**src/rtl/plic.sv**
```systemverilog
// Platform-level interrupt controller: per-source level gateways, priority/threshold
// arbitration, and a claim/complete register pair on the core's valid/ready bus.
module plic #(
  parameter int SOURCES = 8,
  parameter int PRIO_W  = 3
) (
  input  logic             clk,
  input  logic             rst,
  input  logic [SOURCES:0] irq_src,
  input  logic             mem_valid,
  input  logic [31:0]      mem_addr,
  input  logic [31:0]      mem_wdata,
  input  logic [3:0]       mem_wstrb,
  output logic [31:0]      mem_rdata,
  output logic             mem_ready,
  output logic             extern_irpt
);
  localparam int         ID_W    = 5;
  localparam logic [7:0] A_PEND  = 8'h20;
  localparam logic [7:0] A_EN    = 8'h40;
  localparam logic [7:0] A_TH    = 8'h80;
  localparam logic [7:0] A_CLAIM = 8'h81;

  typedef enum logic {S_IDLE, S_RESP} state_t;
  state_t r_state, w_state_nx;

  logic [PRIO_W-1:0] r_prio [1:SOURCES];
  logic [PRIO_W-1:0] r_thresh;
  logic [SOURCES:0]  r_pending, r_inflight, r_enable;
  logic [SOURCES:0]  w_pending_nx, w_inflight_nx;
  logic [31:0]       r_rdata, w_rdata;
  logic              r_irpt;

  logic              w_access, w_wr, w_rd, w_claim, w_complete;
  logic [7:0]        w_word;
  logic [ID_W-1:0]   w_cid, w_max_id;
  logic [PRIO_W-1:0] w_best;
  logic              w_unused;

  assign w_word     = mem_addr[9:2];
  assign w_cid      = mem_wdata[ID_W-1:0];
  assign w_wr       = w_access && (mem_wstrb != 4'h0);
  assign w_rd       = w_access && (mem_wstrb == 4'h0);
  assign w_claim    = w_rd && (w_word == A_CLAIM);
  assign w_complete = w_wr && (w_word == A_CLAIM);
  assign w_unused   = ^{mem_addr, mem_wdata, irq_src[0]};

  assign mem_rdata   = r_rdata;
  assign extern_irpt = r_irpt;

  // Bus FSM; the ready pulse is suppressed while reset is held so an aborted
  // access never completes.
  always_comb begin
    w_state_nx = r_state;
    w_access   = 1'b0;
    mem_ready  = 1'b0;
    case (r_state)
      S_IDLE: begin
        if (mem_valid) begin
          w_access   = 1'b1;
          w_state_nx = S_RESP;
        end
      end
      S_RESP: begin
        mem_ready  = rst;
        w_state_nx = S_IDLE;
      end
      default: w_state_nx = S_IDLE;
    endcase
  end

  always_ff @(posedge clk) begin
    if (!rst) r_state <= S_IDLE;
    else      r_state <= w_state_nx;
  end

  // Winner: highest priority above threshold; strict compare keeps the lowest ID on ties.
  always_comb begin
    w_max_id = '0;
    w_best   = '0;
    for (int i = 1; i <= SOURCES; i++) begin
      if (r_pending[i] && r_enable[i] && (r_prio[i] > r_thresh) && (r_prio[i] > w_best)) begin
        w_best   = r_prio[i];
        w_max_id = ID_W'(i);
      end
    end
  end

  // Gateways: a claim beats a simultaneous new request, and inflight blocks re-pending
  // until the matching complete has been registered.
  assign w_pending_nx[0]  = 1'b0;
  assign w_inflight_nx[0] = 1'b0;
  for (genvar gi = 1; gi <= SOURCES; gi++) begin : g_gw
    logic w_claim_hit, w_comp_hit;
    assign w_claim_hit       = w_claim && (w_max_id == ID_W'(gi));
    assign w_comp_hit        = w_complete && (w_cid == ID_W'(gi));
    assign w_pending_nx[gi]  = w_claim_hit ? 1'b0 : (r_pending[gi] | (irq_src[gi] & ~r_inflight[gi]));
    assign w_inflight_nx[gi] = w_claim_hit | (r_inflight[gi] & ~w_comp_hit);
  end

  always_comb begin
    w_rdata = '0;
    for (int i = 1; i <= SOURCES; i++) begin
      if (w_word == 8'(i)) w_rdata[PRIO_W-1:0] = r_prio[i];
    end
    case (w_word)
      A_PEND:  w_rdata[SOURCES:0] = r_pending;
      A_EN:    w_rdata[SOURCES:0] = r_enable;
      A_TH:    w_rdata[PRIO_W-1:0] = r_thresh;
      A_CLAIM: w_rdata[ID_W-1:0] = w_max_id;
      default: ;
    endcase
  end

  always_ff @(posedge clk) begin
    if (!rst) begin
      for (int i = 1; i <= SOURCES; i++) r_prio[i] <= '0;
      r_thresh   <= '0;
      r_enable   <= '0;
      r_pending  <= '0;
      r_inflight <= '0;
      r_rdata    <= '0;
      r_irpt     <= 1'b0;
    end else begin
      r_pending  <= w_pending_nx;
      r_inflight <= w_inflight_nx;
      r_irpt     <= (w_max_id != '0);
      if (w_access) r_rdata <= w_rdata;
      if (w_wr) begin
        for (int i = 1; i <= SOURCES; i++) begin
          if (w_word == 8'(i)) r_prio[i] <= mem_wdata[PRIO_W-1:0];
        end
        if (w_word == A_EN) r_enable <= {mem_wdata[SOURCES:1], 1'b0};
        if (w_word == A_TH) r_thresh <= mem_wdata[PRIO_W-1:0];
      end
    end
  end
endmodule

```
**config.mk**
```make
export PLATFORM = ihp-sg13g2
export DESIGN_NAME = plic
export DESIGN_NICKNAME = d
export VERILOG_FILES = /design/src/rtl/plic.sv
export SDC_FILE = /design/constraint.sdc
export NUM_CORES = 1
export LEC_CHECK = 0
export BUFFER_PORTS_ARGS = -buffer_cell sg13g2_buf_2
export CAP_MARGIN = 40
export CORE_MARGIN = 20
export CORE_UTILIZATION = 57
export DETAILED_ROUTE_END_ITERATION = 7
export MAX_ROUTING_LAYER = Metal4
export PLACE_DENSITY = 0.92
export SETUP_SLACK_MARGIN = 0.3
export SYNTH_ARGS = -nofsm -noshare
export SYNTH_HDL_FRONTEND = slang
export SYNTH_SLANG_ARGS = --single-unit
```
**constraint.sdc**
```tcl
create_clock -name clk -period 2.6 [get_ports clk]
set_input_delay 0.26 -clock clk [delete_from_list [all_inputs] [get_ports clk]]
set_output_delay 0.26 -clock clk [all_outputs]
set_load 0.02 [all_outputs]
```
* Word-level counts from Yosys, hierarchy flattened
Memories as Yosys holds them, arrays and structs flattened. Index checks and enable logic that the tools add are counted.
Word-level totals: bits in writable memories 24, bits in registers 39, input bits 80, output and inout bits 34, word-level logic and storage cells 246, memories kept 1
Operators by class: eq/ne operators 28, $lt $le $gt $ge 16, mux-type cells 71, reduce and logical (&&, ||, !) cells 57, bitwise gates (word level) 58
Memory list:
- r_prio | words 8, width 3, rd ports 8, clocked after Yosys merged registers in 0, wr ports 8, RTL line 27 | logic [PRIO_W-1:0] r_prio [1:SOURCES];
Operators by type and width (number):
- 3-bit 2-to-1 mux | 23
- 3-bit > comparator | 15
- 1-bit logical AND | 44
- 5-bit by 3-bit == test with 1-bit output, second input constant | 8
- 1-bit 2-to-1 mux | 37
- 5-bit 2-to-1 mux | 7
- 8-bit by 3-bit == test with 1-bit output, second input constant | 4
- 1-bit OR | 24
- 5-bit by 2-bit == test with 1-bit output, second input constant | 4
- 1-bit inverter | 18
- 1-bit AND | 16
- 8-bit by 2-bit == test with 1-bit output, second input constant | 2
- 8-bit == test, second input constant | 2
- 2-bit OR reduction | 8
- 3-bit one-hot mux with 4 select lines | 1
- 5-bit by 1-bit == test with 1-bit output, second input constant | 2
- 5-bit by 4-bit == test with 1-bit output, second input constant | 2
- 8-bit by 1-bit == test with 1-bit output, second input constant | 1
- 8-bit by 4-bit == test with 1-bit output, second input constant | 1
- 8-bit by 6-bit == test with 1-bit output, second input constant | 1
- 8-bit by 7-bit == test with 1-bit output, second input constant | 1
- 4-bit one-hot mux with 2 select lines | 1
- 2-bit one-hot mux with 3 select lines | 1
- 5-bit nonzero test | 1
- other kinds (5) | 6

* Logic depth before layout (Yosys ltp)
Gate-level depths: netlist (run 1). An unclocked memory read counts as a cell.
depth after elaboration 29, gate-level depth with buffers 20, depth with buffers taken out 13

* Worst setup path before layout (run 1)
Ideal clock, no wire load.
kind reg-to-reg, from register r_thresh[1], to register r_pending[1], buffers on the path 6, data required time 2.481 ns, path slack 0.293 ns, arrival 2.189 ns, clock period less this slack 2.307 ns, stages on the path, launching flop included 20, library setup time 0.119 ns, path through dfrbpq_1 buf_8 nand2b_2 nand3_1 buf_4 a221oi_1 buf_2 buf_8 nand3_1 a221oi_1 buf_2 nor3_2 a221oi_1 buf_2 nor3_2 a221oi_1 o21ai_1 nor4_2 nand4_1 nor2b_1
On the way: word-level cells in the longest chain between the ends 28, elaborated cells between the ends (all ways) 49, classes of those cells order compare (15); eq/ne (1); mux (15); reduce/logical (18)
RTL lines:
- start, declared | RTL line 28 | logic [PRIO_W-1:0] r_thresh;
- start signal, assigned | RTL line 134 | if (w_word == A_TH) r_thresh <= mem_wdata[PRIO_W-1:0];
- 3-bit > comparator | RTL line 82 | if (r_pending[i] && r_enable[i] && (r_prio[i] > r_thresh) && (r_prio[i] > w_best)) begin
- 1-bit logical AND (2 in a row) | RTL line 82
- 3-bit 2-to-1 mux | RTL line 82
- 3-bit > comparator | RTL line 82
- 1-bit logical AND | RTL line 82
- 3-bit 2-to-1 mux | RTL line 82
- 3-bit > comparator | RTL line 82
- 1-bit logical AND | RTL line 82
- [... 11 more ...]
- 1-bit logical AND | RTL line 82
- 3-bit 2-to-1 mux | RTL line 82
- 3-bit > comparator | RTL line 82
- 1-bit logical AND | RTL line 82
- 5-bit 2-to-1 mux * | RTL line 82
- 5-bit by 1-bit == test with 1-bit output * | RTL line 95 | assign w_claim_hit = w_claim && (w_max_id == ID_W'(gi));
- 1-bit logical AND * | RTL line 95
- 2-bit OR reduction (no source line) *
- end signal, assigned | RTL line 125 | r_pending <= w_pending_nx;
- end, declared | RTL line 29 | logic [SOURCES:0] r_pending, r_inflight, r_enable;
Mark *: on every way between the ends. The rest lies on a longest branch, timed or not. A chain may end at the register's enable or synchronous reset.

==> run metrics, run 1 <==
critical path fanouts, max 6; Critical Path RT approximately 2.8 ns; Synthesis Warnings 3; worst ir drop on vdd 3230 uV; Die X 164 um; global-route wire length before repair approximately 34 mm; post-route worst setup slack -0.215 ns; clock period minus final worst setup slack about 2.8 ns; CTS tree done; Synth area leader dfrbpq_1; #FFs+latches synth just over 60; vias in the first global route roughly 5,300; Final #Nets 930; area grow syn2layout 19.7%; Root Driver buf_4; clock latency on the worst-skew pair approximately 0.34 ns; share of layout cells above drive strength 1 0.162; Die Footprint about 27,000 sq um; Placed Area ~9600 sq um; RSZ-0062 raised after global routing true; Die Height 164 um; Post-Syn Instances about 670; core region area 15,000 sq um; Syn Std Cell Area 8800 sq um; cts hold-fix bufs 0; Seq/Total Area, Yosys 0.345; RePlAce Congestion 0.692; Synth top area share 0.345; Reg2Reg Setup Slack -0.21 ns; cell row count 32; fillers roughly 670; vias per cell 6.90; Ant. Diodes 0; Final ANT Viol Nets 0; area of the multi-input gates 5090 sq um; critical setup path kind flip-flop to flip-flop; Final HPWL DP ~17 mm; Sequential Area ~3000 sq um; Power Dens Cells just over 200 nW/um^2; Design Power between 2 and 2.5 mW; FMAX 355 MHz; largest net degree at the start of global routing 17; most common cell after layout, fill and taps aside buf_1; Setup crit start kind flip-flop; synth unique cells 37; crit path capture type flip-flop; clock slew at reported path FFs about 0.03 ns; Routed WL per cell between 20 and 30 um; first drt pass iteration count 5; final hold slack about 0.094 ns; Finished Cell Area roughly 11,000 sq um; initial core utilization 0.587; Final Setup Violations 18; Final Hold Violating Endpoints 0; status finished, violations left; Area contributors post-synth dfrbpq_1, o21ai_1, nand2_1, a21oi_1, nand3_1; Avg Cell Area, Syn between 10 and 15 sq um; Hold WC Path Type primary input to flip-flop; headroom to the max-slew limit 0.839; tap cells 0; max cap viols 0; clock sinks between 60 and 70; Global Route Usage Sum 0.155; H-tree depth 4; final period utilization 1.08; IO Port Bufs between 40 and 50; total grt overflow 0; Worst-Margin Slew about 0.4 ns; max-fanout violation count 1; Via Count 5,861; DR iter-0 viols ~670; initial antenna violation count 0; Worst Skew 0.00572 ns; DRC 0; Total Routed Length around 23 mm; failing checks fanout limit, setup timing; Bufs on Longest Clock Path 2; most frequent cells in the layout buf_1, nand2_1, o21ai_1; I/O pins 114; Critical Path AT between 3 and 4 ns; leakage dissipation roughly 340 nW; CTS buffer count 17; Max Slew Vio Count 0
## synthesized netlist by cell type (all sizes together)
cell and instances:
buf 76, nand2 76, o21ai 69, dfrbpq 62, a21oi 61, nand3 41, nor2b 38, nor2 35
nor3 29, inv 24, nand2b 24, a21o 22, a221oi 19, nand4 19, and2 16, a22oi 12
and3 10, and4 10, or2 7, nand3b 5, nor4 5, mux4 3, or3 3, or4 2
mux2 1, tiehi 1, tielo 1
## worst max-delay path, stage by stage (launching register included)
cell and delay, ns:
dfrbpq_2 0.21, nand3_1 0.22, buf_2 0.16, o21ai_1 0.13, a21o_1 0.15, and4_1 0.19, or3_2 0.15, buf_1 0.10
a221oi_1 0.09, o21ai_1 0.18, a21o_1 0.18, nand4_1 0.19, nor4_2 0.30, nand4_1 0.21, buf_2 0.15, nor2b_1 0.08
## final timing paths
path / start / endpoint / cells after the start
max: r_prio[0][5]$_SDFFCE_PN0P_ / r_pending[1]$_SDFF_PP0_ / 15
max reg2reg: r_prio[0][5]$_SDFFCE_PN0P_ / r_pending[1]$_SDFF_PP0_ / 15
min: mem_wdata[5] / r_enable[5]$_SDFFE_PN0P_ / 3
min reg2reg: mem_rdata[6]$_SDFFE_PN0P_ / mem_rdata[6]$_SDFFE_PN0P_ / 2
## registers in the layout (all words and copies together) (netlist names)
signal	count
extern_irpt	1
r_thresh	3
mem_rdata	9
r_enable	8
r_inflight	8
r_prio	24
r_pending	8
r_state	1
## cells by family (layout without fill, tap and decap cells)
family	Yosys count	in the layout	synth area share
AND/OR/NAND/NOR	320	320	0.333
AO/OA/AOI/OAI	183	183	0.213
buffers and inverters	100	196	0.0930
flip-flops	62	62	0.345
multiplexers	4	4	0.0151
other	2	85	0.00165
## stage by stage
step | setup slack [ns] | TNS [ns] | cells | utilization
finish | -0.215 | -1.60 | 850 | 0.703
global route | -0.304 | -3.50 | 850 | 0.703
CTS | 0.0744 | 0 | 834 | 0.691
detailed placement | -0.118 | -1.45 | 788 | 0.641
global placement | 0.0170 | 0 | 788 | 0.641
floorplan | 0.331 | 0 | 754 | -
## layout make-up
cell class,count,area share
clock buffer,17,0.0372
sequential,62,0.289
inverter,24,0.0124
tie,85,0.0586
clock inverter,2,0.00103
multi-input combinational,507,0.483
timing repair buffer,153,0.119
## what timing repair did
| action | CTS | global route |
|---|---|---|
| pin swaps | 43 | 28 |
| gates cloned | 0 | 0 |
| endpoints found under the setup margin | 21 | 21 |
| setup buffers | 27 | 16 |
| resized for setup | 40 | 17 |
## layer usage
layer / routed length, um / GRT usage / part of all wire / vias up
Metal4: 3030 / 0.0251 / 0.13 / 0
Metal2: 10900 / 0.284 / 0.48 / 2641
Metal1: - / - / - / 2668
Metal3: 8920 / 0.155 / 0.39 / 552
Metal5: 0 / - / 0 / -
## power breakdown
| group | total (mW) | switching [mW] | internal (mW) |
|---|---|---|---|
| registers | 1.32 | 0.00952 | 1.31 |
| clock network | 0.735 | 0.270 | 0.466 |
| logic | 0.129 | 0.0892 | 0.0394 |
Note: power is estimated with default switching activity, not from simulation.
==> run 2: changes to the inputs <==
--- a/config.mk
+++ b/config.mk
@@ -10,6 +10,7 @@
 export CORE_MARGIN = 20
 export CORE_UTILIZATION = 57
 export DETAILED_ROUTE_END_ITERATION = 7
+export HOLD_SLACK_MARGIN = 0.1
 export MAX_ROUTING_LAYER = Metal4
 export PLACE_DENSITY = 0.92
 export SETUP_SLACK_MARGIN = 0.3
==> run metrics, run 2 (same netlist as run 1, synthesis figures left out) <==
total grt overflow 0 (unchanged); Design Power 2.19 mW (+0.14%); critical setup path kind flip-flop to flip-flop; worst ir drop on vdd 3200 uV (-0.84%); Critical Path RT 2.82 ns (about the same); RePlAce Congestion 0.692 (unchanged); Largest register FFs 24 (unchanged); cell row count 32 (unchanged); placed insts 788 (unchanged); Non-Filler Instances 854 (+0.47%); Via Count 5,852 (-0.15%); Setup crit start kind flip-flop; Final Setup Violations 20 (+2); Final ANT Viol Nets 0 (unchanged); Final #Nets 934 (+0.43%); FMAX 352 MHz (-0.85%); most common cell after layout, fill and taps aside buf_1; share of layout cells above drive strength 1 0.162 (-0.000760); max-fanout violation count 1 (unchanged); Final Hold Violating Endpoints 0 (unchanged); fillers 659 (-1.5%); leakage dissipation 343 nW (-0.23%); status finished, violations left; clock latency on the worst-skew pair 0.34 ns (about the same); vias in the first global route 5,284 (+0.23%); area grow syn2layout 20.5%; RSZ-0062 raised after global routing true; global-route wire length before repair 34.5 mm (+0.56%); CTS buffer count 17 (unchanged); clock period minus final worst setup slack 2.84 ns (+0.0241 ns); Final HPWL DP 16.8 mm (unchanged); I/O pins 114 (unchanged); H-tree depth 4 (unchanged); Seq pwr share 0.603 (about the same); crit path capture type flip-flop; failing checks fanout limit, setup timing; most flop-heavy register r_prio; combinational share of power 0.061 (+0.002); first drt pass iteration count 5 (unchanged); Ant. Diodes 0 (unchanged); Global Route Usage Sum 0.155 (+0.000725); Hold WC Path Type primary input to flip-flop; IO Port Bufs 42 (unchanged); post-route worst setup slack -0.239 ns (-0.0241 ns); vias per cell 6.85 (-0.62%); largest net degree at the start of global routing 17 (unchanged); Root Driver buf_4; max cap viols 0 (unchanged); DR iter-0 viols 715 (+6.6%); Sw Ratio 0.168 (-0.000249); clock power share 0.336 (about the same); clock sinks 62 (unchanged); final period utilization 1.09 (+0.00926); Worst-Margin Slew 0.399 ns (-0.00498 ns); Die Height 164 um (unchanged); initial antenna violation count 0 (unchanged); Power Dens Cells 206 nW/um^2 (-0.48%); clock slew at reported path FFs 0.03 ns (about the same); Power Internal 1.82 mW (+0.17%); Total Routed Length 22.9 mm (about the same); CTS tree done; headroom to the max-slew limit 0.841 (+0.00198); Bufs on Longest Clock Path 2 (unchanged); core region area 15,000 sq um (unchanged); Worst Skew 0.00551 ns (-0.000207 ns); initial core utilization 0.587 (unchanged); most frequent cells in the layout buf_1, nand2_1, o21ai_1; DRC 0 (unchanged); Die Footprint 27,000 sq um (unchanged); NetSw 368 uW (about the same); Max Slew Vio Count 0 (unchanged); Die X 164 um (unchanged); Routed WL per cell 26.8 um (-0.51%); critical path fanouts, max 6 (unchanged); Critical Path AT 3.06 ns (+0.03 ns); tap cells 0 (unchanged)
-- run 2: worst max-delay path: stages (launching register included) --
cell,delay (ns)
dfrbpq_2,0.21
nand3_1,0.22
buf_2,0.16
o21ai_1,0.13
a21o_1,0.15
and4_1,0.19
or3_2,0.15
buf_1,0.10
a221oi_1,0.09
o21ai_1,0.18
a21o_1,0.18
nand4_1,0.20
nor4_2,0.30
nand4_1,0.22
buf_2,0.15
nor2b_1,0.08
-- run 2: power groups by stage --
stage | logic, mW | clock network, mW | registers (mW)
after floorplan | 0.0777 | 0 | 1.33
after global placement | 0.115 | 0 | 1.33
after detailed placement | 0.118 | 0 | 1.33
after CTS | 0.124 | 0.732 | 1.32
after global routing | 0.144 | 0.774 | 1.32
final | 0.133 | 0.735 | 1.32
-- run 2: final timing paths --
path	startpoint	to	slack, ns	depth (start not counted)
setup / recovery	r_prio[0][5]$_SDFFCE_PN0P_	r_pending[1]$_SDFF_PP0_	-0.24	15
hold / removal	mem_wdata[4]	r_enable[4]$_SDFFE_PN0P_	0.13	3
setup reg to reg	r_prio[0][5]$_SDFFCE_PN0P_	r_pending[1]$_SDFF_PP0_	-0.24	15
hold reg to reg	mem_rdata[6]$_SDFFE_PN0P_	mem_rdata[6]$_SDFFE_PN0P_	0.32	2
-- run 2: per-layer routing --
metal / vias to the layer above / wire, um / global-route usage
Metal5: - / 0 / -
Metal4: 0 / 3210 / 0.0251
Metal3: 555 / 8880 / 0.155
Metal2: 2620 / 10800 / 0.286
Metal1: 2677 / - / -
-- run 2: stage by stage --
stage	cell area, sq um	util	TNS (ns)	setup slack (ns)	hold slack [ns]
2_1_floorplan	9400	-	0	0.331	0.281
3_3_place_gp	9600	0.641	0	0.0170	0.294
3_5_place_dp	9600	0.641	-1.45	-0.118	0.305
4_1_cts	10400	0.696	0	0.0744	0.123
5_1_grt	10600	0.708	-3.50	-0.304	0.120
6_report	10600	0.708	-1.87	-0.239	0.128
-- run 2: cell type report --
cell class / instances / area [sq um] / share of cell area
clock buffer: 17 / 392 / 0.0370
clock inverter: 2 / 10.9 / 0.00103
inverter: 24 / 131 / 0.0123
multi-input combinational: 507 / 5090 / 0.480
sequential: 62 / 3050 / 0.287
tie: 85 / 617 / 0.0582
timing repair buffer: 157 / 1320 / 0.124
-- run 2: repair_timing --
action,in CTS,in global routing
pin swaps,43,28
endpoints found under the setup margin,21,21
setup buffers,27,16
hold endpoints to repair,4,0
hold buffers,4,0
resized for setup,40,17
==> run 3: changes to the inputs <==
--- a/config.mk
+++ b/config.mk
@@ -7,8 +7,10 @@
 export LEC_CHECK = 0
 export BUFFER_PORTS_ARGS = -buffer_cell sg13g2_buf_2
 export CAP_MARGIN = 40
+export CELL_PAD_IN_SITES_DETAIL_PLACEMENT = 0
+export CELL_PAD_IN_SITES_GLOBAL_PLACEMENT = 1
 export CORE_MARGIN = 20
-export CORE_UTILIZATION = 57
+export CORE_UTILIZATION = 43
 export DETAILED_ROUTE_END_ITERATION = 7
 export HOLD_SLACK_MARGIN = 0.1
 export MAX_ROUTING_LAYER = Metal4
==> run metrics, run 3 (same netlist as run 1, synthesis figures left out) <==
final hold slack 0.141 ns (+0.0128 ns); total grt overflow 0 (unchanged); I/O pins 114 (unchanged); Seq pwr share 0.484 (-0.119); initial core utilization 0.441 (-0.146); clock power share 0.470 (+0.134); DRC 0 (unchanged); Ant. Diodes 0 (unchanged); DR iter-0 viols 347 (-51%); share of layout cells above drive strength 1 0.153 (-0.00810); RSZ-0062 raised after global routing true; Worst Skew 0.0122 ns (+0.00665 ns); Bufs on Longest Clock Path 2 (unchanged); Die Footprint 33,500 sq um (+24%); leakage dissipation 617 nW (+80%); RePlAce Congestion 0.636 (-8.1%); headroom to the max-slew limit 0.856 (+0.0154); IO Port Bufs 42 (unchanged); CTS tree done; vias in the first global route 5,243 (-0.78%); clock slew at reported path FFs 0.03 ns (about the same); status finished, violations left; first drt pass iteration count 5 (unchanged); Power Internal 2.27 mW (+25%); Die Height 183 um (+11%); Setup crit start kind flip-flop; max cap viols 0 (unchanged); H-tree depth 4 (unchanged); NetSw 455 uW (+24%); Hold WC Path Type primary input to flip-flop; max-fanout violation count 1 (unchanged); critical setup path kind flip-flop to flip-flop; Core Util, Final 0.551 (-0.157); largest net degree at the start of global routing 17 (unchanged); Total Routed Length 21.8 mm (-4.6%); final period utilization 1.01 (-0.0789); clock latency on the worst-skew pair 0.30 ns (-0.04 ns); Final #Nets 940 (+0.64%); CTS buffer count 17 (unchanged); Worst-Margin Slew 0.360 ns (-0.0386 ns); worst ir drop on vdd 6710 uV (+110%); most flop-heavy register r_prio; most common cell after layout, fill and taps aside buf_1; Max Slew Vio Count 0 (unchanged); Critical Path AT 2.80 ns (-0.26 ns); tap cells 0 (unchanged); Final ANT Viol Nets 0 (unchanged); Routed WL per cell 25.4 um (-5.2%); Routed Metal3 length 9.14 mm (+2.9%); post-route worst setup slack -0.0337 ns (+0.205 ns); FMAX 380 MHz (+7.8%); Largest register FFs 24 (unchanged); Sw Ratio 0.167 (-0.00170); global-route wire length before repair 33.7 mm (-2.4%); clock sinks 62 (unchanged); core region area 19,900 sq um (+33%); cell row count 37 (+16%); Global Route Usage Sum 0.120 (-0.0349); Final Setup Violations 8 (-60%); area grow syn2layout 24.8%; clock period minus final worst setup slack 2.63 ns (-0.205 ns); crit path capture type flip-flop; initial antenna violation count 0 (unchanged); critical path fanouts, max 5 (-1); combinational share of power 0.046 (-0.015); failing checks fanout limit, setup timing; post-place setup slack -0.129 ns (-0.0107 ns); Via Count 5,437 (-7.1%); Final Hold Violating Endpoints 0 (unchanged); DRT Metal2 WL 11.3 mm (+5.1%); Die X 183 um (+11%); DR WL Metal4 1.35 mm (-58%); Final HPWL DP 16.8 mm (about the same); vias per cell 6.32 (-7.7%); Critical Path RT 2.76 ns (-0.06 ns); Power Dens Cells 248 nW/um^2 (+20%); Setup TNS Final -0.113 ns (+1.76 ns); Reg2Reg Setup Slack -0.03 ns (+0.21 ns); Root Driver buf_8; most frequent cells in the layout buf_1, nand2_1, o21ai_1
==> run 3: layer usage <==
metal / up-vias / share of wire / global-route usage
Metal5: - / 0 / -
Metal4: 0 / 0.062 / 0.00161
Metal3: 250 / 0.42 / 0.131
Metal2: 2492 / 0.52 / 0.225
Metal1: 2695 / - / -
==> run 3: power by group through the flow <==
| stage | Combinational [mW] | Clock, mW | Sequential (mW) |
|---|---|---|---|
| 2_1_floorplan | 0.0777 | 0 | 1.33 |
| 3_3_place_gp | 0.118 | 0 | 1.33 |
| 3_5_place_dp | 0.120 | 0 | 1.33 |
| 4_1_cts | 0.121 | 1.29 | 1.32 |
| 5_1_grt | 0.139 | 1.33 | 1.32 |
| 6_report | 0.126 | 1.28 | 1.32 |
==> run 3: final timing paths <==
kind,end,start,depth (start not counted)
setup / recovery,r_inflight[3]$_SDFF_PN0_,r_enable[1]$_SDFFE_PN0P_,19
hold / removal,r_enable[5]$_SDFFE_PN0P_,mem_wdata[5],3
setup reg to reg,r_inflight[3]$_SDFF_PN0_,r_enable[1]$_SDFFE_PN0P_,19
hold reg to reg,r_inflight[5]$_SDFF_PN0_,r_inflight[5]$_SDFF_PN0_,2
==> run 3: final cells by class <==
type                    count  area [sq um]
repair buffers            163          1360
fillers                  1138          8960
inverters                  24           131
multi-input cells         507          5060
flip-flops and latches     62          3050
clock inverters             2          10.9
clock buffers              17           749
tie cells                  85           617
==> run 3: repair_timing <==
action	CTS	global route
setup buffers	25	21
endpoints found under the setup margin	21	21
hold buffers	0	0
gates resized for setup	25	23
pin swaps	27	28
==> run 3: critical path, cell delays in order (launching register included) <==
cell and delay, ns:
dfrbpq_2 0.21, nand3_1 0.09, buf_4 0.11, buf_2 0.09, a21oi_1 0.08, a21o_1 0.14, and4_1 0.19, or3_2 0.14
buf_2 0.10, nand2_1 0.08, a221oi_1 0.15, buf_2 0.13, buf_8 0.08, nand2_1 0.05, and3_1 0.11, a21o_1 0.16
nor4_2 0.21, nand4_1 0.18, buf_2 0.14, a21oi_2 0.07
==> run 3: stage by stage <==
stage,power (mW),cells,area (sq um)
3_5_place_dp,1.45,795,9650
3_3_place_gp,1.45,795,9650
2_1_floorplan,1.41,754,9400
4_1_cts,2.73,839,10700
6_report,2.73,860,11000
5_1_grt,2.79,860,11000
